The PDK used here is ASAP7 with modified .lib files: the timing, capacitance and power values were changed, while the .lef, .gds and wire RC files are unchanged. All results below are for the modified .lib, and differ from what the original PDK gives.

**config.mk**
```make
export PLATFORM = asap7
export DESIGN_NAME = td_fifo_reader
export DESIGN_NICKNAME = d
export VERILOG_FILES = /design/src/rtl/td_fifo_reader_pkg.sv /design/src/rtl/td_skid2.sv /design/src/rtl/td_fifo_reader.sv
export SDC_FILE = /design/constraint.sdc
export NUM_CORES = 1
export LEC_CHECK = 0
export BUFFER_PORTS_ARGS = -buffer_cell BUFx2_ASAP7_75t_R
export CAP_MARGIN = 10
export CELL_PAD_IN_SITES_DETAIL_PLACEMENT = 1
export CELL_PAD_IN_SITES_GLOBAL_PLACEMENT = 1
export CORE_ASPECT_RATIO = 1.1
export CORE_MARGIN = 2
export CORE_UTILIZATION = 47
export CORNER = TC
export DETAILED_ROUTE_END_ITERATION = 8
export PLACE_DENSITY_LB_ADDON = 0.05
export SYNTH_ARGS = -nofsm -noshare
export SYNTH_HDL_FRONTEND = slang
export SYNTH_SLANG_ARGS = --single-unit
export TC_NLDM_LIB_FILES = /design/modified/asap7sc7p5t_AO_RVT_TT_nldm_211120.lib /design/modified/asap7sc7p5t_INVBUF_RVT_TT_nldm_220122.lib /design/modified/asap7sc7p5t_OA_RVT_TT_nldm_211120.lib /design/modified/asap7sc7p5t_SIMPLE_RVT_TT_nldm_211120.lib /design/modified/asap7sc7p5t_SEQ_RVT_TT_nldm_220123.lib
```
**constraint.sdc**
```tcl
# times in ps, capacitances in fF
create_clock -name clk -period 300 [get_ports clk]
set_clock_uncertainty 5 [all_clocks]
set_input_delay 45 -clock clk [delete_from_list [all_inputs] [get_ports clk]]
set_output_delay 45 -clock clk [all_outputs]
set_load 2 [all_outputs]
```
**src/rtl/td_fifo_reader_pkg.sv**
```systemverilog
// Shared types for the TaggedDirection FIFO consumer path.
//   tagged_direction_t : one FIFO entry {tag, x, y, z}, tag in the MSBs
//   TD_SKID_DEPTH      : number of entries held by the reader's skid buffer
//   OCC_*              : skid-buffer occupancy encodings
//   td_pending         : entries owned by the reader once this cycle's pop retires
package td_fifo_reader_pkg;

  localparam int unsigned TD_WIDTH    = 16;
  localparam int unsigned TD_TAG_SIZE = 8;

  typedef struct packed {
    logic [TD_TAG_SIZE-1:0] tag;
    logic [TD_WIDTH-1:0]    x;
    logic [TD_WIDTH-1:0]    y;
    logic [TD_WIDTH-1:0]    z;
  } tagged_direction_t;

  localparam int unsigned TD_SKID_DEPTH = 2;

  localparam logic [1:0] OCC_EMPTY = 2'd0;
  localparam logic [1:0] OCC_ONE   = 2'd1;
  localparam logic [1:0] OCC_TWO   = 2'd2;

  // Buffered entries plus the read in flight, less the entry leaving this cycle.
  // A pop only happens with a non-empty buffer, so this never underflows.
  function automatic logic [2:0] td_pending(input logic [1:0] occ,
                                            input logic       inflight,
                                            input logic       pop);
    return {1'b0, occ} + {2'b00, inflight} - {2'b00, pop};
  endfunction

endpackage

```
**src/rtl/td_skid2.sv**
```systemverilog
// Two-entry ordered register buffer.
//   push  : store din behind the current contents
//   pop   : retire the head entry
//   flush : empty the buffer at the next edge; overrides push
//   occ   : occupancy (OCC_EMPTY / OCC_ONE / OCC_TWO)
//   head  : oldest entry; holds its value while no pop occurs
module td_skid2
  import td_fifo_reader_pkg::*;
#(
  parameter int unsigned DW = $bits(tagged_direction_t)
) (
  input  logic          clk,
  input  logic          reset_n,
  input  logic          push,
  input  logic          pop,
  input  logic          flush,
  input  logic [DW-1:0] din,
  output logic [1:0]    occ,
  output logic [DW-1:0] head
);

  logic [DW-1:0] e0_q, e0_d;
  logic [DW-1:0] e1_q, e1_d;
  logic [1:0]    occ_q, occ_d;

  always_comb begin
    e0_d  = e0_q;
    e1_d  = e1_q;
    occ_d = occ_q;
    if (flush) begin
      occ_d = OCC_EMPTY;
    end else begin
      case (occ_q)
        OCC_EMPTY: begin
          if (push) begin
            e0_d  = din;
            occ_d = OCC_ONE;
          end
        end
        OCC_ONE: begin
          if (push && pop) begin
            e0_d = din;
          end else if (push) begin
            e1_d  = din;
            occ_d = OCC_TWO;
          end else if (pop) begin
            occ_d = OCC_EMPTY;
          end
        end
        OCC_TWO: begin
          // Push without pop cannot occur here: the issue rule upstream prevents it.
          if (pop) begin
            e0_d = e1_q;
            if (push) begin
              e1_d = din;
            end else begin
              occ_d = OCC_ONE;
            end
          end
        end
        default: occ_d = OCC_EMPTY;
      endcase
    end
  end

  always_ff @(posedge clk or negedge reset_n) begin
    if (!reset_n) begin
      e0_q  <= '0;
      e1_q  <= '0;
      occ_q <= OCC_EMPTY;
    end else begin
      e0_q  <= e0_d;
      e1_q  <= e1_d;
      occ_q <= occ_d;
    end
  end

  assign occ  = occ_q;
  assign head = e0_q;

endmodule

```
**src/rtl/td_fifo_reader.sv**
```systemverilog
// Consumer-side front end for the TaggedDirection BRAM FIFO. Issues reads, absorbs the
// FIFO's one-cycle read latency and presents entries on a ready/valid stream.
//   clk, reset_n        : clock, asynchronous active-low reset
//   fifo_ready          : FIFO non-empty
//   fifo_read           : read strobe (combinational)
//   fifo_dir            : FIFO read data, valid the cycle after fifo_read
//   m_valid/m_ready/m_dir : output stream; m_dir is the skid-buffer head
//   flush               : drop buffered and in-flight entries
//   delivered           : handshake counter, wraps modulo 2^CNT_W
// Data ports are flat vectors laid out as tagged_direction_t ({tag, x, y, z}).
module td_fifo_reader
  import td_fifo_reader_pkg::*;
#(
  parameter int unsigned WIDTH    = TD_WIDTH,
  parameter int unsigned TAG_SIZE = TD_TAG_SIZE,
  parameter int unsigned CNT_W    = 32
) (
  input  logic                        clk,
  input  logic                        reset_n,
  input  logic                        fifo_ready,
  output logic                        fifo_read,
  input  logic [3*WIDTH+TAG_SIZE-1:0] fifo_dir,
  output logic                        m_valid,
  input  logic                        m_ready,
  output logic [3*WIDTH+TAG_SIZE-1:0] m_dir,
  input  logic                        flush,
  output logic [CNT_W-1:0]            delivered
);

  localparam int unsigned DW = 3 * WIDTH + TAG_SIZE;

  logic             inflight_q, inflight_d;
  logic [CNT_W-1:0] delivered_q, delivered_d;
  logic [1:0]       occ;
  logic             pop;

  assign m_valid = (occ != OCC_EMPTY);
  assign pop     = m_valid && m_ready;

  // The pop term lets reads resume in the same cycle backpressure releases.
  // Gating with reset_n keeps the strobe low while the FIFO is also held in reset.
  assign fifo_read = reset_n && fifo_ready && !flush &&
                     (td_pending(occ, inflight_q, pop) < 3'(TD_SKID_DEPTH));

  // fifo_read is already low during a flush, so this also clears the in-flight flag.
  assign inflight_d  = fifo_read;
  assign delivered_d = delivered_q + CNT_W'(pop);

  always_ff @(posedge clk or negedge reset_n) begin
    if (!reset_n) begin
      inflight_q  <= 1'b0;
      delivered_q <= '0;
    end else begin
      inflight_q  <= inflight_d;
      delivered_q <= delivered_d;
    end
  end

  assign delivered = delivered_q;

  // The FIFO's valid_out is sticky, so capture is driven by our own in-flight flag.
  td_skid2 #(
    .DW (DW)
  ) u_skid (
    .clk     (clk),
    .reset_n (reset_n),
    .push    (inflight_q),
    .pop     (pop),
    .flush   (flush),
    .din     (fifo_dir),
    .occ     (occ),
    .head    (m_dir)
  );

endmodule

```
**asap7_excerpts/config.mk**
```make
# Excerpt of asap7/config.mk
# A value set with ?= is a default, which the design's own settings replace.
export DONT_USE_CELLS          = *x1p*_ASAP7* *xp*_ASAP7*
export DONT_USE_CELLS          += SDF* ICG*
export PLACE_DENSITY ?= 0.60
export MIN_ROUTING_LAYER       ?= M2
export MIN_CLK_ROUTING_LAYER   ?= M4
export MAX_ROUTING_LAYER       ?= M7
```
**asap7_excerpts/tech.lef**
```lef
# Excerpt of asap7/lef/asap7_tech_1x_201209.lef
LAYER M1
  TYPE ROUTING ;
  DIRECTION VERTICAL ;
  PITCH 0.036 ;
  WIDTH 0.018 ;
END M1
LAYER M2
  TYPE ROUTING ;
  DIRECTION HORIZONTAL ;
  WIDTH 0.018 ;
  PITCH 0.045 0.036 ;
END M2
LAYER M3
  TYPE ROUTING ;
  DIRECTION VERTICAL ;
  PITCH 0.036 ;
  WIDTH 0.018 ;
END M3
LAYER M4
  TYPE ROUTING ;
  DIRECTION HORIZONTAL ;
  PITCH 0.048 ;
  WIDTH 0.024 ;
END M4
LAYER M5
  TYPE ROUTING ;
  DIRECTION VERTICAL ;
  PITCH 0.048 ;
  WIDTH 0.024 ;
END M5
LAYER M6
  TYPE ROUTING ;
  DIRECTION HORIZONTAL ;
  PITCH 0.064 ;
  WIDTH 0.032 ;
END M6
LAYER M7
  TYPE ROUTING ;
  DIRECTION VERTICAL ;
  PITCH 0.064 ;
  WIDTH 0.032 ;
  TYPE ROUTING ;
  DIRECTION VERTICAL ;
END M7
# Excerpt of asap7/lef/asap7sc7p5t_28_R_1x_220121a.lef
SITE asap7sc7p5t
  CLASS CORE ;
  SIZE 0.054 BY 0.270 ;
END asap7sc7p5t
```
**asap7_excerpts/setRC.tcl**
```tcl
# Excerpt of asap7/setRC.tcl
# kohm/um and fF/um, for estimates until the routed wires are extracted.
set_layer_rc -layer M2 -resistance 4.62311E-02 -capacitance 1.84542E-01
set_layer_rc -layer M3 -resistance 3.63251E-02 -capacitance 1.53955E-01
set_layer_rc -layer M4 -resistance 2.03083E-02 -capacitance 1.89434E-01
set_layer_rc -layer M5 -resistance 1.93005E-02 -capacitance 1.71593E-01
set_layer_rc -layer M6 -resistance 1.18619E-02 -capacitance 1.76146E-01
set_layer_rc -layer M7 -resistance 1.25311E-02 -capacitance 1.47030E-01
set_wire_rc -signal -resistance 3.23151E-02 -capacitance 1.73323E-01
set_wire_rc -clock -resistance 5.13971E-02 -capacitance 1.44549E-01
```
**asap7_excerpts/modified/cells.lib**
```liberty
/* modified .lib (not the original values) */
/* Excerpt of the modified library that the flow read. Cells: for some kinds of gate, the type with
   the most instances after synthesis (run 1). It also covers part of the worst setup path after
   synthesis (run 1). Some of that path's arcs have their delay table, with only the index points
   near the path's slews and loads. Where several tables fit an arc's edges, the slowest sets its
   delay; tables that set no delay on this path are left out. Further tables are examples, with
   their first few index points only. All files have the units and conditions of the first.
   Everything else is left out. */
/* /design/modified/asap7sc7p5t_AO_RVT_TT_nldm_211120.lib (modified) */
library (asap7sc7p5t_AO_RVT_TT_nldm_211120) {
  delay_model : table_lookup;
  capacitive_load_unit (1,ff);
  leakage_power_unit : "1pW";
  time_unit : "1ps";
  voltage_unit : "1V";
  input_threshold_pct_fall : 50;
  input_threshold_pct_rise : 50;
  nom_voltage : 0.7;
  output_threshold_pct_fall : 50;
  output_threshold_pct_rise : 50;
  slew_lower_threshold_pct_fall : 10;
  slew_lower_threshold_pct_rise : 10;
  slew_upper_threshold_pct_fall : 90;
  slew_upper_threshold_pct_rise : 90;
  lu_table_template (delay_template_7x7_x1) {
    variable_1 : input_net_transition;
    variable_2 : total_output_net_capacitance;
  }
  power_lut_template (power_template_7x7_x1) {
    variable_1 : input_transition_time;
    variable_2 : total_output_net_capacitance;
  }
  cell (AOI21x1_ASAP7_75t_R) {
    area : 0.11664;
    leakage_power () {
      value : 147.272;
    }
    pin (Y) {
      direction : output;
      function : "(!A1 * !B) + (!A2 * !B)";
      max_capacitance : 23.04;
      timing () {
        related_pin : "A1";
        timing_sense : negative_unate;
        timing_type : combinational;
        cell_rise (delay_template_7x7_x1) {
          index_1 ("5, 10");
          index_2 ("0.36, 0.72, 1.44");
          values ( \
            "6.16799, 7.32148, 9.5379", \
            "7.10947, 8.25202, 10.4817" \
          );
        }
      }
      internal_power () {
        related_pin : "B";
        when : "(!A1 * !A2)";
        rise_power (power_template_7x7_x1) {
          index_1 ("5, 10");
          index_2 ("0.36, 0.72");
          values ( \
            "0.494631, 0.502328", \
            "0.483428, 0.493001" \
          );
        }
      }
    }
    pin (A1) {
      direction : input;
      capacitance : 1.13477;
      rise_capacitance : 1.12081;
      fall_capacitance : 1.13477;
    }
    pin (A2) {
      direction : input;
      capacitance : 0.982555;
      rise_capacitance : 0.982555;
      fall_capacitance : 0.981714;
    }
    pin (B) {
      direction : input;
      capacitance : 1.15706;
      rise_capacitance : 1.15706;
      fall_capacitance : 1.15505;
    }
  }
}
/* /design/modified/asap7sc7p5t_INVBUF_RVT_TT_nldm_220122.lib (modified) */
library (asap7sc7p5t_INVBUF_RVT_TT_nldm_211120) {
  lu_table_template (delay_template_7x7_x1) {
    variable_1 : input_net_transition;
    variable_2 : total_output_net_capacitance;
  }
  cell (BUFx2_ASAP7_75t_R) {
    area : 0.0729;
    leakage_power () {
      value : 324.694;
    }
    pin (Y) {
      direction : output;
      function : "A";
      max_capacitance : 92.16;
    }
    pin (A) {
      direction : input;
      capacitance : 0.384681;
      rise_capacitance : 0.384681;
      fall_capacitance : 0.384646;
    }
  }
  cell (BUFx3_ASAP7_75t_R) {
    area : 0.08748;
    pin (Y) {
      direction : output;
      function : "A";
      max_capacitance : 92.16;
      timing () {
        related_pin : "A";
        timing_sense : positive_unate;
        timing_type : combinational;
        cell_fall (delay_template_7x7_x1) {
          index_1 ("20, 40, 80");
          index_2 ("2.88, 5.76, 11.52");
          values ( \
            "16.2384, 18.7418, 23.099", \
            "20.4736, 23.06, 27.5473", \
            "26.3361, 29.0734, 33.7141" \
          );
        }
      }
    }
    pin (A) {
      direction : input;
      capacitance : 0.453305;
      rise_capacitance : 0.453305;
      fall_capacitance : 0.453288;
    }
  }
  cell (INVx1_ASAP7_75t_R) {
    area : 0.04374;
    leakage_power () {
      value : 55.2515;
    }
    pin (Y) {
      direction : output;
      function : "!A";
      max_capacitance : 46.08;
      timing () {
        related_pin : "A";
        timing_sense : negative_unate;
        timing_type : combinational;
        cell_rise (delay_template_7x7_x1) {
          index_1 ("5, 10, 20");
          index_2 ("0.72, 1.44");
          values ( \
            "4.21336, 6.00316", \
            "5.30661, 7.0857", \
            "7.07185, 9.31385" \
          );
        }
      }
    }
    pin (A) {
      direction : input;
      capacitance : 0.495942;
      rise_capacitance : 0.495942;
      fall_capacitance : 0.495718;
    }
  }
}
/* /design/modified/asap7sc7p5t_OA_RVT_TT_nldm_211120.lib (modified) */
library (asap7sc7p5t_OA_RVT_TT_nldm_211120) {
  lu_table_template (delay_template_7x7_x1) {
    variable_1 : input_net_transition;
    variable_2 : total_output_net_capacitance;
  }
  power_lut_template (power_template_7x7_x1) {
    variable_1 : input_transition_time;
    variable_2 : total_output_net_capacitance;
  }
  cell (OAI21x1_ASAP7_75t_R) {
    area : 0.11664;
    leakage_power () {
      value : 221.334;
    }
    pin (Y) {
      direction : output;
      function : "(!A1 * !A2) + (!B)";
      max_capacitance : 46.08;
      timing () {
        related_pin : "A1";
        timing_sense : negative_unate;
        timing_type : combinational;
        cell_rise (delay_template_7x7_x1) {
          index_1 ("5, 10");
          index_2 ("0.72, 1.44, 2.88");
          values ( \
            "9.91834, 12.6541, 18.0837", \
            "11.3747, 14.1379, 19.6018" \
          );
        }
      }
      internal_power () {
        related_pin : "B";
        when : "(!A1 * A2)";
        rise_power (power_template_7x7_x1) {
          index_1 ("5, 10");
          index_2 ("0.72, 1.44");
          values ( \
            "0.584828, 0.591109", \
            "0.567793, 0.579169" \
          );
        }
      }
    }
    pin (A1) {
      direction : input;
      capacitance : 1.02341;
      rise_capacitance : 1.02341;
      fall_capacitance : 1.00929;
    }
    pin (A2) {
      direction : input;
      capacitance : 0.876297;
      rise_capacitance : 0.876297;
      fall_capacitance : 0.876228;
    }
    pin (B) {
      direction : input;
      capacitance : 1.15063;
      rise_capacitance : 1.14867;
      fall_capacitance : 1.15063;
    }
  }
}
/* /design/modified/asap7sc7p5t_SIMPLE_RVT_TT_nldm_211120.lib (modified) */
library (asap7sc7p5t_SIMPLE_RVT_TT_nldm_211120) {
  lu_table_template (delay_template_7x7_x1) {
    variable_1 : input_net_transition;
    variable_2 : total_output_net_capacitance;
  }
  cell (AND4x1_ASAP7_75t_R) {
    area : 0.10206;
    leakage_power () {
      value : 100.419;
    }
    pin (Y) {
      direction : output;
      function : "(A * B * C * D)";
      max_capacitance : 46.08;
      timing () {
        related_pin : "A";
        timing_sense : positive_unate;
        timing_type : combinational;
        cell_rise (delay_template_7x7_x1) {
          index_1 ("5, 10");
          index_2 ("0.72, 1.44, 2.88");
          values ( \
            "29.5861, 34.2203, 42.0622", \
            "30.8542, 35.528, 43.3121" \
          );
        }
      }
    }
    pin (A) {
      direction : input;
      capacitance : 0.648136;
      rise_capacitance : 0.646875;
      fall_capacitance : 0.648136;
    }
    pin (B) {
      direction : input;
      capacitance : 0.602248;
      rise_capacitance : 0.602248;
      fall_capacitance : 0.589874;
    }
    pin (C) {
      direction : input;
      capacitance : 0.598741;
      rise_capacitance : 0.598741;
      fall_capacitance : 0.584338;
    }
    pin (D) {
      direction : input;
      capacitance : 0.618879;
      rise_capacitance : 0.618879;
      fall_capacitance : 0.604734;
    }
  }
  cell (NAND2x1_ASAP7_75t_R) {
    area : 0.08748;
    leakage_power () {
      value : 198.893;
    }
    pin (Y) {
      direction : output;
      function : "(!A) + (!B)";
      max_capacitance : 46.08;
      timing () {
        related_pin : "A";
        timing_sense : negative_unate;
        timing_type : combinational;
        cell_rise (delay_template_7x7_x1) {
          index_1 ("5, 10");
          index_2 ("0.72, 1.44");
          values ( \
            "9.02808, 11.6069", \
            "10.5205, 13.184" \
          );
        }
      }
    }
    pin (A) {
      direction : input;
      capacitance : 0.81195;
      rise_capacitance : 0.81195;
      fall_capacitance : 0.782256;
    }
    pin (B) {
      direction : input;
      capacitance : 0.812071;
      rise_capacitance : 0.810851;
      fall_capacitance : 0.812071;
    }
  }
  cell (NOR2x1_ASAP7_75t_R) {
    area : 0.08748;
    leakage_power () {
      value : 92.731;
    }
    pin (Y) {
      direction : output;
      function : "(!A * !B)";
      max_capacitance : 46.08;
      timing () {
        related_pin : "A";
        timing_sense : negative_unate;
        timing_type : combinational;
        cell_rise (delay_template_7x7_x1) {
          index_1 ("5, 10, 20");
          index_2 ("0.72, 1.44");
          values ( \
            "5.7926, 7.54369", \
            "6.73104, 8.49596", \
            "8.22103, 10.1849" \
          );
        }
      }
    }
    pin (A) {
      direction : input;
      capacitance : 0.931265;
      rise_capacitance : 0.896281;
      fall_capacitance : 0.931265;
    }
    pin (B) {
      direction : input;
      capacitance : 0.945977;
      rise_capacitance : 0.945977;
      fall_capacitance : 0.94368;
    }
  }
  cell (OR3x1_ASAP7_75t_R) {
    area : 0.08748;
    leakage_power () {
      value : 128.422;
    }
    pin (Y) {
      direction : output;
      function : "(A) + (B) + (C)";
      max_capacitance : 46.08;
      timing () {
        related_pin : "A";
        timing_sense : positive_unate;
        timing_type : combinational;
        cell_fall (delay_template_7x7_x1) {
          index_1 ("10, 20");
          index_2 ("0.72, 1.44, 2.88");
          values ( \
            "27.0535, 30.6851, 36.6653", \
            "29.9525, 33.5753, 39.5483" \
          );
        }
      }
    }
    pin (A) {
      direction : input;
      capacitance : 0.632915;
      rise_capacitance : 0.632915;
      fall_capacitance : 0.630671;
    }
    pin (B) {
      direction : input;
      capacitance : 0.591776;
      rise_capacitance : 0.579665;
      fall_capacitance : 0.591776;
    }
    pin (C) {
      direction : input;
      capacitance : 0.592082;
      rise_capacitance : 0.578841;
      fall_capacitance : 0.592082;
    }
  }
  cell (OR4x1_ASAP7_75t_R) {
    area : 0.10206;
    pin (Y) {
      direction : output;
      function : "(A) + (B) + (C) + (D)";
      max_capacitance : 46.08;
      timing () {
        related_pin : "C";
        timing_sense : positive_unate;
        timing_type : combinational;
        cell_fall (delay_template_7x7_x1) {
          index_1 ("20, 40, 80");
          index_2 ("1.44, 2.88, 5.76");
          values ( \
            "43.5609, 50.2157, 61.3713", \
            "47.4445, 54.0885, 65.2219", \
            "53.691, 60.5943, 71.9913" \
          );
        }
      }
      timing () {
        related_pin : "D";
        timing_sense : positive_unate;
        timing_type : combinational;
        cell_fall (delay_template_7x7_x1) {
          index_1 ("20, 40");
          index_2 ("1.44, 2.88, 5.76");
          values ( \
            "44.0644, 50.7276, 61.8833", \
            "47.4987, 54.1281, 65.2804" \
          );
        }
      }
    }
    pin (A) {
      direction : input;
      capacitance : 0.637907;
      rise_capacitance : 0.637907;
      fall_capacitance : 0.633973;
    }
    pin (B) {
      direction : input;
      capacitance : 0.590485;
      rise_capacitance : 0.578949;
      fall_capacitance : 0.590485;
    }
    pin (C) {
      direction : input;
      capacitance : 0.586121;
      rise_capacitance : 0.574621;
      fall_capacitance : 0.586121;
    }
    pin (D) {
      direction : input;
      capacitance : 0.606938;
      rise_capacitance : 0.593627;
      fall_capacitance : 0.606938;
    }
  }
  cell (TIEHIx1_ASAP7_75t_R) {
    area : 0.04374;
    leakage_power () {
      value : 1.99041;
    }
    pin (H) {
      direction : output;
      function : "1";
    }
  }
  cell (XNOR2x2_ASAP7_75t_R) {
    area : 0.16038;
    leakage_power () {
      value : 506.189;
    }
    pin (Y) {
      direction : output;
      function : "(A * B) + (!A * !B)";
      max_capacitance : 92.16;
      timing () {
        related_pin : "B";
        timing_sense : negative_unate;
        timing_type : combinational;
        when : "!A";
        cell_rise (delay_template_7x7_x1) {
          index_1 ("10, 20");
          index_2 ("1.44, 2.88, 5.76");
          values ( \
            "27.3584, 30.3764, 35.9036", \
            "30.1044, 33.1452, 38.6738" \
          );
        }
      }
    }
    pin (A) {
      direction : input;
      capacitance : 0.943475;
      rise_capacitance : 0.939341;
      fall_capacitance : 0.943475;
    }
    pin (B) {
      direction : input;
      capacitance : 0.912138;
      rise_capacitance : 0.912138;
      fall_capacitance : 0.810697;
    }
  }
}
/* /design/modified/asap7sc7p5t_SEQ_RVT_TT_nldm_220123.lib (modified) */
library (asap7sc7p5t_SEQ_RVT_TT_nldm_220123) {
  lu_table_template (delay_template_7x7) {
    variable_1 : input_net_transition;
    variable_2 : total_output_net_capacitance;
  }
  power_lut_template (passive_power_template_7x1) {
    variable_1 : input_transition_time;
  }
  cell (DFFASRHQNx1_ASAP7_75t_R) {
    area : 0.37908;
    leakage_power () {
      value : 453.031;
    }
    pin (QN) {
      direction : output;
      function : "IQN";
      max_capacitance : 46.08;
      timing () {
        related_pin : "CLK";
        timing_sense : non_unate;
        timing_type : rising_edge;
        cell_fall (delay_template_7x7) {
          index_1 ("5, 10, 20");
          index_2 ("0.72, 1.44, 2.88");
          values ( \
            "56.5016, 62.7836, 72.5934", \
            "58.35, 64.6465, 74.461", \
            "61.976, 68.2743, 78.0907" \
          );
        }
      }
    }
    pin (CLK) {
      direction : input;
      capacitance : 0.337916;
      rise_capacitance : 0.337916;
      fall_capacitance : 0.3366;
      internal_power () {
        when : "(!D * !RESETN * !SETN * !QN)";
        rise_power (passive_power_template_7x1) {
          index_1 ("5, 10, 20");
          values ( \
            "0.275024, 0.272031, 0.267005" \
          );
        }
      }
    }
    pin (D) {
      direction : input;
      capacitance : 0.410026;
      rise_capacitance : 0.410026;
      fall_capacitance : 0.407891;
    }
    pin (RESETN) {
      direction : input;
      capacitance : 0.540047;
      rise_capacitance : 0.540047;
      fall_capacitance : 0.538247;
    }
    pin (SETN) {
      direction : input;
      capacitance : 0.787999;
      rise_capacitance : 0.786385;
      fall_capacitance : 0.787999;
    }
    ff (IQN,IQNN) {
      clear : "!SETN";
      clocked_on : "CLK";
      next_state : "!D";
      preset : "!RESETN";
    }
  }
}
```
(results with the modified .lib)
# Word level (Yosys, flattened, before mapping)
# Index checks and enable logic that the tools add are counted.
[word_totals] ff_bits=147 input_bits=61 output_inout_bits=90 word_cells=50
[classes] add_sub_neg=3 n_lt_le_gt_ge=1 eq_ne=11 n_mux=16 bitwise_logic=1 reduce_logical=13
[op_table] cell="56-bit two-way mux" count=6
[op_table] cell="56-bit one-hot mux with 3 select lines" count=1
[op_table] cell="56-bit one-hot mux with 2 select lines" count=1
[op_table] cell="32-bit by 1-bit adder with 32-bit output" count=1
[op_table] cell="2-bit two-way mux" count=7
[op_table] cell="3-bit inequality test (second input constant)" count=4
[op_table] cell="5-bit AND reduction" count=2
[op_table] cell="2-bit inequality test (second input constant)" count=3
[op_table] cell="2-bit one-hot mux with 3 select lines" count=1
[op_table] cell="1-bit logical AND" count=5
[op_table] cell="4-bit inequality test (second input constant)" count=1
[op_table] cell="4-bit AND reduction" count=1
[op_table] cell="2-bit nonzero test" count=2
[op_table] cell="2-bit by 1-bit adder with 3-bit output" count=1
[op_table] cell="3-bit by 2-bit less-than comparator with 1-bit output (second input constant)" count=1
[op_table] cell="3-bit nonzero test" count=1
[op_table] cell="3-bit by 1-bit subtractor with 3-bit output" count=1
[op_table] cell="2-bit by 1-bit == test with 1-bit output (second input constant)" count=1
[op_table] cell="2-bit == test (second input constant)" count=1
[op_table] cell="2-bit zero test" count=1
[op_table] cell="2-bit by 1-bit inequality test with 1-bit output (second input constant)" count=1
[op_table] cell="1-bit zero test" count=1
[op_table] cell="1-bit NOT" count=1

# Depth between registers and ports, before layout
# Gate-level depths: netlist (run 1).
[logic_depth] word_depth=7 depth_mapped=8 depth_no_buf=4

# By module
# From an unflattened synthesis (run 1), not the netlist that was laid out.
[hier_totals] hier_cells=835 hier_area_um2=125.519
[by_module_without_submodules] module="td_skid2" n_inst=1 cells_per_inst=661 area_per_inst_um2=99.057
[by_module_without_submodules] module="td_fifo_reader" n_inst=1 cells_per_inst=174 area_per_inst_um2=26.463

# Worst setup path after synthesis (run 1)
# No wires, ideal clock.
[synth_path] path_type="register to register" startpoint="register delivered_q[1] (netlist: delivered[1])" endpoint="register delivered_q[20] (netlist: delivered[20])" setup_time_ps=20.1 arrival_time_ps=252.3 setup_slack_ps=22.5 path_stages_with_launch=6 path_cell_list="DFFASRHQNx1 > OR4x1 > OR4x1 > BUFx3 > OR3x1 > XNOR2x2"
[synth_between] elab_chain_cells=1
[synth_rtl] element="start: declaration" line_no="td_fifo_reader.sv:33" source="logic [CNT_W-1:0] delivered_q, delivered_d;"
[synth_rtl] element="start signal: assignment" line_no="td_fifo_reader.sv:55" source="delivered_q <= delivered_d;"
[synth_rtl] element="32-bit by 1-bit adder with 32-bit output" line_no="td_fifo_reader.sv:47" source="assign delivered_d = delivered_q + CNT_W'(pop);"
[synth_rtl] element="via delivered_d[20]" line_no="td_fifo_reader.sv:33"
# The timed path passes the listed nets, and every way through them passes these cells.
# A chain may end at the register's enable or synchronous reset.

# Final worst setup path (run 1)
[layout_path] startpoint="register u_skid.occ_q[0] (netlist: u_skid.occ[0])" endpoint="output fifo_read"
[layout_between] elab_chain_cells=5 elab_cells_between_ends=6
[layout_rtl] element="start: declaration" line_no="td_skid2.sv:24" source="logic [1:0] occ_q, occ_d;"
[layout_rtl] element="start signal: assignment" line_no="td_skid2.sv:70" source="occ_q <= OCC_EMPTY;"
[layout_rtl] element="start signal: assignment" line_no="td_skid2.sv:74" source="occ_q <= occ_d;"
[layout_rtl] element="branches (longest 2 deep; another with 2-bit by 1-bit adder with 3-bit output)"
[layout_rtl] element="3-bit by 1-bit subtractor with 3-bit output *" line_no="td_fifo_reader_pkg.sv:29" source="return {1'b0, occ} + {2'b00, inflight} - {2'b00, pop};"
[layout_rtl] element="3-bit by 2-bit less-than comparator with 1-bit output *" line_no="td_fifo_reader.sv:43" source="(td_pending(occ, inflight_q, pop) < 3'(TD_SKID_DEPTH));"
[layout_rtl] element="1-bit logical AND *" line_no="td_fifo_reader.sv:42" source="assign fifo_read = reset_n && fifo_ready && !flush &&"
[layout_rtl] element="end: declaration" line_no="td_fifo_reader.sv:21" source="output logic fifo_read,"
# Every way passes the cells marked *.

# The excerpt's cells in the synthesized netlist (run 1)
[synth_cells_by_type] lib_cell="INVx1" count=150 area_um2=6.561
[synth_cells_by_type] lib_cell="DFFASRHQNx1" count=147 area_um2=55.725
[synth_cells_by_type] lib_cell="BUFx2" count=75 area_um2=5.468
[synth_cells_by_type] lib_cell="OR3x1" count=68 area_um2=5.949
[synth_cells_by_type] lib_cell="AOI21x1" count=58 area_um2=6.765
[synth_cells_by_type] lib_cell="OAI21x1" count=58 area_um2=6.765
[synth_cells_by_type] lib_cell="AND4x1" count=56 area_um2=5.715
[synth_cells_by_type] lib_cell="OR4x1" count=26 area_um2=2.654
[synth_cells_by_type] lib_cell="XNOR2x2" count=15 area_um2=2.406
[synth_cells_by_type] lib_cell="NAND2x1" count=4 area_um2=0.350
[synth_cells_by_type] lib_cell="NOR2x1" count=4 area_um2=0.350
[synth_cells_by_type] lib_cell="BUFx3" count=1 area_um2=0.087
[synth_cells_by_type] lib_cell="TIEHIx1" count=1 area_um2=0.044
[synth_cells_by_type] lib_cell="types not in the excerpt (13)" count=158 area_um2=24.305
[synth_cells_by_type] lib_cell="all cells" count=821 area_um2=123.143

# Slew, load and delay along the worst setup path after synthesis (run 1)
# No wires, ideal clock.
[synth_path_start] path_type="register to register" launch_clock_arrival_ps=0.0
[synth_path_arcs] lib_cell="DFFASRHQNx1" arc="CLK->QN" edge_in_out="rise->fall" input_slew_ps=0.0 output_load_fF=2.62 arc_delay_ps=68.9 t_out_ps=68.9
[synth_path_arcs] lib_cell="OR4x1" arc="C->Y" edge_in_out="fall->fall" input_slew_ps=39.2 output_load_fF=1.74 arc_delay_ps=48.7 t_out_ps=117.6
[synth_path_arcs] lib_cell="OR4x1" arc="D->Y" edge_in_out="fall->fall" input_slew_ps=21.5 output_load_fF=3.66 arc_delay_ps=54.0 t_out_ps=171.6
[synth_path_arcs] lib_cell="BUFx3" arc="A->Y" edge_in_out="fall->fall" input_slew_ps=34.1 output_load_fF=6.87 arc_delay_ps=22.6 t_out_ps=194.2
[synth_path_arcs] lib_cell="OR3x1" arc="A->Y" edge_in_out="fall->fall" input_slew_ps=13.7 output_load_fF=1.33 arc_delay_ps=31.2 t_out_ps=225.4
[synth_path_arcs] lib_cell="XNOR2x2" arc="B->Y" edge_in_out="fall->rise" input_slew_ps=16.3 output_load_fF=0.41 arc_delay_ps=26.9 t_out_ps=252.3
[synth_path_end] arrival_time_ps=252.3 t_required_ps=274.9 setup_slack_ps=22.5

(results with the modified .lib)
==> flow_metrics.env, run 1 <==
export IMPL_reg2reg_depth=6
export IMPL_post_route_period_util=0.960
export IMPL_m2_length_mm=1.13
export IMPL_clock_sinks=147
export IMPL_first_iter_violations=241
export IMPL_tritoncts="done"
export IMPL_ant_nets=0
export IMPL_drv_slew=0
export IMPL_dp_slack_ps=15.4
export IMPL_die_x_um=19.4
export IMPL_setup_ws_ps=12.1
export IMPL_pwr_density_cell_nw_per_um2=13300
export IMPL_yosys_most_used_dff="DFFASRHQNx1"
export IMPL_ys_seq_area_frac=0.453
export IMPL_grtUsageTotal=0.0880
export IMPL_regToRegSetupSlack_ps=13
export IMPL_wl_per_cell_um=2.42
export IMPL_synth_cell_type_count=26
export IMPL_place_hpwl_mm=2.10
export IMPL_ys_ff_latch=147
export IMPL_root_buffer="BUFx4"
export IMPL_crit_type="flop to output port"
export IMPL_startpoint_type="flop"
export IMPL_clock_path_buffers=2
export IMPL_critPathBufInv=2
export IMPL_p_leak_nw=170
export IMPL_seqCellArea_um2=55.7
export IMPL_io_buffer_count=150
export IMPL_cp_slowest_cell="DFFASRHQNx1"
export IMPL_setup_tns_ps=0
export IMPL_overflow=0
export IMPL_gp_congestion=0.541
export IMPL_power_total_w=0.00197
export IMPL_htreeDepth=4
export IMPL_yosysWarnings=1
export IMPL_grt_first_pass_wirelength_mm=4.63
export IMPL_multi_input_area_um2=54.6
export IMPL_path_cells="BUFx4f, OA21x2, AO21x1, AND4x1, BUFx2"
export IMPL_postSynthAreaPerCell_um2=0.150
export IMPL_dp_cells=1200
export IMPL_endpoint_kind="output port"
export IMPL_max_slew_margin=0.471
export IMPL_io_pins=151
export IMPL_critPathMaxStageDelay_ps=62
export IMPL_wl_m4_um=272
export IMPL_max_freq_mhz=3470
export IMPL_grt_max_degree=103
export IMPL_numCtsBuffers=17
export IMPL_syn_inst=821
export IMPL_nets=1162
export IMPL_worst_pin_slew_ps=169
export IMPL_critPathArrivalTime_ps=238
export IMPL_floorplan_initialDensity=0.480
export IMPL_whs_ps=2.90
export IMPL_crit_fanout=34
export IMPL_fillers=1846
export IMPL_ir_worst_vdd_mv=6.69
export IMPL_cap_violations=0
export IMPL_syn_area_um2=123
export IMPL_hold_viol_final=0
export IMPL_drc=0
export IMPL_fp_dieArea_um2=408
export IMPL_antenna_cells=0
export IMPL_async_flop_share=1.00
export IMPL_outcome="finished, final reports clean"
export IMPL_r2r_start="u_skid.occ[1]"
export IMPL_setup_viol=0
export IMPL_firstDrtPassIters=4
export IMPL_wirelength_mm=3.00
export IMPL_cpLargestDelayFamily="flip-flops"
export IMPL_via_per_inst=7.14
export IMPL_die_h_um=21.0
export IMPL_core_um2=257
export IMPL_final_cells=1238
export IMPL_clock_latency_ps=49
export IMPL_clkTransAtPathRegs_ps=9
export IMPL_num_rows=62
export IMPL_grt_pass1_vias=8300
export IMPL_min_period_ps=288
export IMPL_syn_to_final_growth_pct=19.9
export IMPL_cp_depth=5
export IMPL_wl_m3_mm=1.49
export IMPL_drive_gt1_frac=0.304
export IMPL_hold_path_class="input pin to asynchronous set/reset pin"
export IMPL_rsz0062_at_grt="no"
export IMPL_critPathRequiredTime_ps=250
export IMPL_route_vias_total=8837
export IMPL_r2r_end="delivered[9]"
-- power by group --
| part | total, W | internal, W | switching (W) | leakage [nW] |
|---|---|---|---|---|
| Sequential | 0.000727 | 0.000656 | 0.0000709 | 42.3 |
| Combinational | 0.000481 | 0.000296 | 0.000185 | 111 |
| Clock | 0.000757 | 0.000574 | 0.000184 | 17.5 |
-- cell usage after synthesis (all sizes together), types with 9 or more instances --
| library cell | instances | area share |
|---|---|---|
| OAI21 | 58 | 0.055 |
| OR4 | 26 | 0.022 |
| OR5 | 9 | 0.0085 |
| OA21 | 33 | 0.027 |
| AOI21 | 58 | 0.055 |
| AO21 | 33 | 0.023 |
| XNOR2 | 28 | 0.038 |
| AO211 | 56 | 0.11 |
| AND4 | 56 | 0.046 |
| OR3 | 68 | 0.048 |
| INV | 150 | 0.053 |
| DFFASRHQN | 147 | 0.45 |
| BUF | 80 | 0.051 |
-- worst max-delay path by stage --
stage / endpoint / slack [ps] / startpoint
5_1_grt: fifo_read / 3 / u_skid.occ[0]
3_5_place_dp: u_skid.head[37] / 15 / u_skid.occ[1]
3_3_place_gp: u_skid.head[37] / 18 / u_skid.occ[1]
4_1_cts: fifo_read / 3 / u_skid.occ[0]
6_report: fifo_read / 12 / u_skid.occ[0]
2_1_floorplan: delivered[20] / 23 / delivered[1]
-- what timing repair did --
item,in CTS,in global routing
resized for setup,5,0
setup buffers,0,3
setup endpoints to repair,1,1
gates cloned,1,1
hold buffers,1,0
pin swaps,0,1
hold endpoints to repair,2,0
-- sequential cells by signal, indices dropped and copies added, names as in the netlist --
register     cells
u_skid.occ       2
inflight_q       1
u_skid.e1_q     56
u_skid.head     56
delivered       32
-- cell type report --
| class | count | share of cell area |
|---|---|---|
| clock buffers | 26 | 0.0331 |
| clock inverters | 6 | 0.00286 |
| inverters | 150 | 0.0445 |
| multi-input cells | 443 | 0.370 |
| flip-flops and latches | 147 | 0.377 |
| well taps | 124 | 0.0245 |
| tie cells | 147 | 0.0435 |
| repair buffers | 195 | 0.105 |
-- metal layers --
layer	global-route usage	vias up	share of wire
M7	0	-	0
M6	0	0	0
M5	0.0230	0	0.036
M4	0.0311	97	0.091
M3	0.180	506	0.50
M2	0.195	5039	0.38
M1	-	3195	-
-- cell families (layout without fill, tap and decap cells) --
family	count (synthesis)	in the layout	share of synthesized area
flops	147	147	0.453
xor+xnor	28	28	0.0380
buf+inv	230	377	0.104
compound gates	239	239	0.268
other cells	1	147	0.000355
simple gates	176	176	0.137
-- metrics by stage --
stage / utilization / cell area [um^2]
detailed placement: 0.552 / 142
finish: 0.575 / 148
CTS: 0.574 / 147
floorplan: - / 130
global placement: 0.552 / 142
global route: 0.575 / 148
-- placed cells by master (no fill, tap or decap), drive strengths merged --
master / n
OR3: 68
NOR2: 4
INV: 156
OR2: 4
DFFASRHQN: 147
NAND2: 4
AO22: 1
OAI21: 58
AND3: 1
OR5: 9
AND2: 3
OR4: 26
AO21: 33
AO211: 56
OA21: 33
BUF: 221
TIEHI: 147
AND4: 56
NOR3: 1
AOI21: 58
XNOR2: 28
No activity file was read; power rests on OpenSTA's default activity.
==> run 2, diff against run 1 <==
Settings changed: CORE_UTILIZATION 47 to 35, SETUP_SLACK_MARGIN from default to 40.0.
(results with the modified .lib)
==> run 2 against run 1 <==
  * First-iteration DRC count is 37% lower
  * Sequential power about the same
  * Final cell count up 4.3%
  * Setup slack better by 18 ps
  * Sequential share of layout area decreased by 1.3 points
  * Largest power group unchanged
  * Die area rose by 27%
  * Combinational power is 7.5% higher
  * Register-to-register slack improved by 16 ps
  * Flip-flop and latch count stayed put
  * Clock-buffer cell count decreased by 4
  * Final area rose by 3.6%
==> flow_metrics.env, run 2 (synthesized netlist as in run 1, its figures left out) <==
export IMPL_num_rows=72
export IMPL_wl_m3_mm=1.59
export IMPL_gp_congestion=0.537
export IMPL_io_buffer_count=150
export IMPL_drv_slew=0
export IMPL_via_per_inst=6.94
export IMPL_ir_worst_vdd_mv=7.22
export IMPL_critPathRequiredTime_ps=250
export IMPL_p_leak_nw=195
export IMPL_nets=1195
export IMPL_die_x_um=21.9
export IMPL_max_freq_mhz=3700
export IMPL_setup_viol=0
export IMPL_max_slew_margin=0.557
export IMPL_grt_pass1_vias=8566
export IMPL_wirelength_mm=3.28
export IMPL_crit_type="flop to output port"
export IMPL_die_h_um=23.7
export IMPL_numCtsBuffers=17
export IMPL_worst_pin_slew_ps=142
export IMPL_setup_tns_ps=0
export IMPL_first_iter_violations=153
export IMPL_critPathBufInv=2
export IMPL_seqCellArea_um2=55.7
export IMPL_drive_gt1_frac=0.327
export IMPL_cap_violations=0
export IMPL_fillers=2180
export IMPL_placed_area_um2=142
export IMPL_endpoint_kind="output port"
export IMPL_grt_first_pass_wirelength_mm=5.02
export IMPL_outcome="finished, final reports clean"
export IMPL_final_common_cell="BUFx2"
export IMPL_clock_sinks=147
export IMPL_startpoint_type="flop"
export IMPL_wl_m4_um=256
export IMPL_post_route_period_util=0.901
export IMPL_htreeDepth=4
export IMPL_critPathMaxStageDelay_ps=66
export IMPL_cp_depth=5
export IMPL_overflow=0
export IMPL_cp_slowest_cell="DFFASRHQNx1"
export IMPL_root_buffer="BUFx4"
export IMPL_firstDrtPassIters=4
export IMPL_tritoncts="done"
export IMPL_antenna_cells=0
export IMPL_final_cell_mix="BUFx2 (152), INVx1 (148), DFFASRHQNx1 (147), TIEHIx1 (147), OR3x1 (68)"
export IMPL_pwr_density_cell_nw_per_um2=13700
export IMPL_grt_max_degree=76
export IMPL_io_pins=151
export IMPL_clock_path_buffers=2
export IMPL_fp_dieArea_um2=518
export IMPL_grtUsageTotal=0.0763
export IMPL_ant_nets=0
export IMPL_m2_length_mm=1.32
export IMPL_floorplan_initialDensity=0.355
export IMPL_hold_viol_final=0
export IMPL_cpLargestDelayFamily="flip-flops"
export IMPL_reg2reg_depth=8
export IMPL_final_area_um2=153
export IMPL_hold_path_class="input pin to asynchronous set/reset pin"
export IMPL_rsz0062_at_grt="yes"
export IMPL_clock_latency_ps=50
export IMPL_drc=0
export IMPL_crit_fanout=3
export IMPL_wl_per_cell_um=2.54
export IMPL_min_period_ps=270
export IMPL_clkTransAtPathRegs_ps=10
export IMPL_startpoint="u_skid.occ[1]"
export IMPL_path_cells="BUFx10, OA21x2, AO21x1, AND4x1, BUFx3"
export IMPL_route_vias_total=8964
export IMPL_syn_to_final_growth_pct=24.2
export IMPL_r2r_start="u_skid.occ[0]"
export IMPL_routed_top_layer="M5"
export IMPL_place_hpwl_mm=2.19
export IMPL_dp_cells=1218
export IMPL_core_um2=346
export IMPL_regToRegSetupSlack_ps=30
export IMPL_final_cells=1291
export IMPL_critPathArrivalTime_ps=220
export IMPL_multi_input_area_um2=54.7
run 2: cell count changes in the layout (fill, tap and decap cells not counted), moves of 3 or more:
| cell | before | now |
|---|---|---|
| BUFx10 | 16 | 20 |
| BUFx2 | 155 | 152 |
| BUFx3 | 33 | 49 |
| BUFx6f | 7 | 16 |
| INVx2 | 4 | 7 |
run 2: final cells by class:
type                            instances  share of cell area
Sequential cell                       147               0.364
Multi-Input combinational cell        443               0.358
Timing Repair Buffer                  228               0.127
Inverter                              150              0.0431
Tie cell                              147              0.0420
Clock buffer                           22              0.0342
Tap cell                              144              0.0274
Clock inverter                         10             0.00448
run 2: worst reg2reg max path, delay by kind of cell, from the launching register on:
kind	cells	stage delay [ps]
buffers and inverters	4	55
DFF	1	65
and+or+nand+nor	3	97
xor gates and xnor gates	1	27
run 2: what timing repair did:
action | 4_1_cts | 5_1_grt
setup buffers | 27 | 6
cloned | 3 | 2
pin swaps | 25 | 27
hold endpoints to repair | 8 | 0
endpoints found under the setup margin | 75 | 93
hold buffers | 3 | 0
gates resized for setup | 42 | 15
run 2: worst paths after layout:
path                              endpoint
setup reg to reg              delivered[8]
min in group clk             u_skid.occ[0]
max in group asynchronous  u_skid.e1_q[41]
hold / removal             u_skid.head[10]
hold reg to reg            u_skid.head[14]
setup / recovery                 fifo_read
run 2: report_power, final:
group	internal [W]	leakage (nW)	total, W	switching, W
logic	0.000325	133	0.000517	0.000192
registers	0.000656	42.3	0.000724	0.0000681
clock network	0.000653	19.9	0.000850	0.000197
total	0.00163	195	0.00209	0.000457
run 2: stage by stage:
stage	util	hold WS (ps)	power [W]	worst slack [ps]
finish	0.442	4.42	0.00209	29.7
global placement	0.410	31.8	0.00122	25.7
floorplan	-	17.1	0.00104	27.2
global route	0.442	1.44	0.00215	19.0
detailed placement	0.410	31.9	0.00122	25.4
CTS	0.438	2.17	0.00210	27.0
run 2: metal layers:
| layer | track usage | up-vias |
|---|---|---|
| M7 | 0 | - |
| M5 | 0.0215 | 0 |
| M4 | 0.0295 | 99 |
| M6 | 0 | 0 |
| M3 | 0.152 | 403 |
| M2 | 0.169 | 5203 |
| M1 | - | 3259 |
==> run 3, diff against run 2 <==
--- a/config.mk
+++ b/config.mk
@@ -11,5 +11,5 @@
 export CELL_PAD_IN_SITES_GLOBAL_PLACEMENT = 1
 export CORE_ASPECT_RATIO = 1.1
-export CORE_MARGIN = 2
+export CORE_MARGIN = 1
 export CORE_UTILIZATION = 35
 export CORNER = TC
==> constraint.sdc (replaced) <==
# times in ps, capacitances in fF
create_clock -name clk -period 300 [get_ports clk]
set_clock_uncertainty 5 [all_clocks]
set_input_delay 0 -clock clk [delete_from_list [all_inputs] [get_ports clk]]
set_output_delay 0 -clock clk [all_outputs]
set_load 2 [all_outputs]
(results with the modified .lib)
==> run 3 against run 2 <==
  * First-iteration DRC count decreased by 1.3%
  * Non-clock buffer count increased by 209
  * Sequential share of layout area decreased by 2.8 points
==> flow_metrics.env, run 3 (synthesized netlist as in run 1, its figures left out) <==
export IMPL_setup_viol=0
export IMPL_grtUsagem4=0.0239
export IMPL_place_hpwl_mm=2.00
export IMPL_wirelength_mm=3.23
export IMPL_htreeDepth=4
export IMPL_crit_type="flop to flop"
export IMPL_holdCritStartpoint="fifo_dir[38]"
export IMPL_clock_latency_ps=50
export IMPL_setup_ws_ps=31.4
export IMPL_num_rows=72
export IMPL_p_int_w=0.00150
export IMPL_clock_path_buffers=2
export IMPL_numCtsBuffers=17
export IMPL_die_h_um=21.7
export IMPL_crit_fanout=10
export IMPL_clockPowerShare=0.336
export IMPL_regToRegSetupSlack_ps=31
export IMPL_outcome="finished, final reports clean"
export IMPL_clkTransAtPathRegs_ps=9
export IMPL_swShare=0.228
export IMPL_die_x_um=19.9
export IMPL_fp_dieArea_um2=431
export IMPL_dp_slack_ps=15.3
export IMPL_p_leak_nw=217
export IMPL_final_common_cell="BUFx2"
export IMPL_hold_viol_final=0
export IMPL_grt_use_m3=0.195
export IMPL_critPathRequiredTime_ps=324
export IMPL_hold_depth=6
export IMPL_startpoint="delivered[2]"
export IMPL_final_cell_mix="BUFx2 (384), INVx1 (148), DFFASRHQNx1 (147), TIEHIx1 (147), OR3x1 (68)"
export IMPL_whs_ps=3.71
export IMPL_fin_util=0.479
export IMPL_antenna_cells=0
export IMPL_reg2reg_depth=5
export IMPL_nets=1404
export IMPL_tritoncts="done"
export IMPL_syn_to_final_growth_pct=34.7
export IMPL_combinationalPowerShare=0.290
export IMPL_io_pins=151
export IMPL_drive_gt1_frac=0.430
export IMPL_top_usage_layer="M2"
export IMPL_grtUsageTotal=0.0928
export IMPL_drv_slew=0
export IMPL_final_area_um2=166
export IMPL_floorplan_initialDensity=0.355
export IMPL_max_slew_margin=0.634
export IMPL_firstDrtPassIters=3
export IMPL_first_iter_violations=151
export IMPL_grt_pass1_vias=9877
export IMPL_use_m2=0.205
export IMPL_io_buffer_count=150
export IMPL_overflow=0
export IMPL_post_route_period_util=0.895
export IMPL_via_per_inst=6.48
export IMPL_worst_pin_slew_ps=117
export IMPL_ir_worst_vdd_mv=3.79
export IMPL_root_buffer="BUFx4"
export IMPL_core_um2=346
export IMPL_r2r_start="delivered[2]"
export IMPL_grt_first_pass_wirelength_mm=5.10
export IMPL_drc=0
export IMPL_gp_congestion=0.532
export IMPL_min_period_ps=269
export IMPL_startpoint_type="flop"
export IMPL_grt_max_degree=102
export IMPL_endpoint_kind="flop"
export IMPL_setup_tns_ps=0
export IMPL_rsz0062_at_grt="yes"
export IMPL_critPathArrivalTime_ps=292
export IMPL_p_switching_w=0.000442
export IMPL_placed_area_um2=142
export IMPL_pwr_density_cell_nw_per_um2=11700
export IMPL_route_vias_total=9721
export IMPL_max_freq_mhz=3720
export IMPL_wl_per_cell_um=2.15
export IMPL_ant_nets=0
export IMPL_clock_sinks=147
export IMPL_cap_violations=0
export IMPL_seqPwrFrac=0.375
export IMPL_hold_path_class="input pin to flop"
==> run 3: changes by cell type in the layout (fill, tap and decap cells not counted), moves of 2 or more <==
cell    change
BUFx10      -3
BUFx2     +232
BUFx24      -4
BUFx3       -9
BUFx4       -2
BUFx4f      +4
BUFx6f      -8
BUFx8       +2
INVx3       -3
INVx4       -2
==> run 3: metrics by stage <==
stage / power (W) / std cells
global route: 0.00200 / 1499
global placement: 0.00121 / 1219
detailed placement: 0.00122 / 1219
finish: 0.00194 / 1499
CTS: 0.00196 / 1495
floorplan: 0.00104 / 967
==> run 3: metal layers <==
layer	wire length, um	share of wire	vias up
M3	1670	0.52	404
M4	215	0.067	90
M5	97	0.030	0
M7	0	0	-
M1	-	-	3678
M6	0	0	0
M2	1250	0.39	5549
==> run 3: critical path, cell delays in order (launching register included) <==
cell and delay, ps:
DFFASRHQNx1 64, OR4x1 49, OR4x1 40, BUFx6f 15
OR5x1 45, XNOR2x2 28
==> run 3: area by class of cell <==
class | count | area [um^2]
fill | 2395 | 181
tie | 147 | 6.43
multi-input combinational | 443 | 54.6
sequential | 147 | 55.7
clock inverter | 5 | 0.292
inverter | 150 | 6.59
clock buffer | 26 | 4.24
tap | 144 | 4.20
timing repair buffer | 437 | 33.7
==> run 3: power groups by stage <==
stage	combinational, W	sequential [W]	clock (W)
floorplan	0.000315	0.000725	0
global placement	0.000478	0.000736	0
detailed placement	0.000481	0.000736	0
CTS	0.000565	0.000728	0.000662
global route	0.000589	0.000734	0.000680
finish	0.000563	0.000727	0.000651
==> run 3: timing repair <==
action | CTS | global route
setup buffers | 16 | 2
pin swaps | 15 | 12
hold buffers | 229 | 1
endpoints found under the hold margin | 257 | 1
gates resized for setup | 18 | 12
gates cloned | 0 | 1
endpoints found under the setup margin | 133 | 108
==> run 3: final timing paths <==
check | endpoint
hold reg to reg | u_skid.head[22]
max in group asynchronous | delivered[8]
setup reg to reg | delivered[30]
min in group asynchronous | u_skid.e1_q[17]
setup / recovery | delivered[30]
hold / removal | u_skid.e1_q[38]
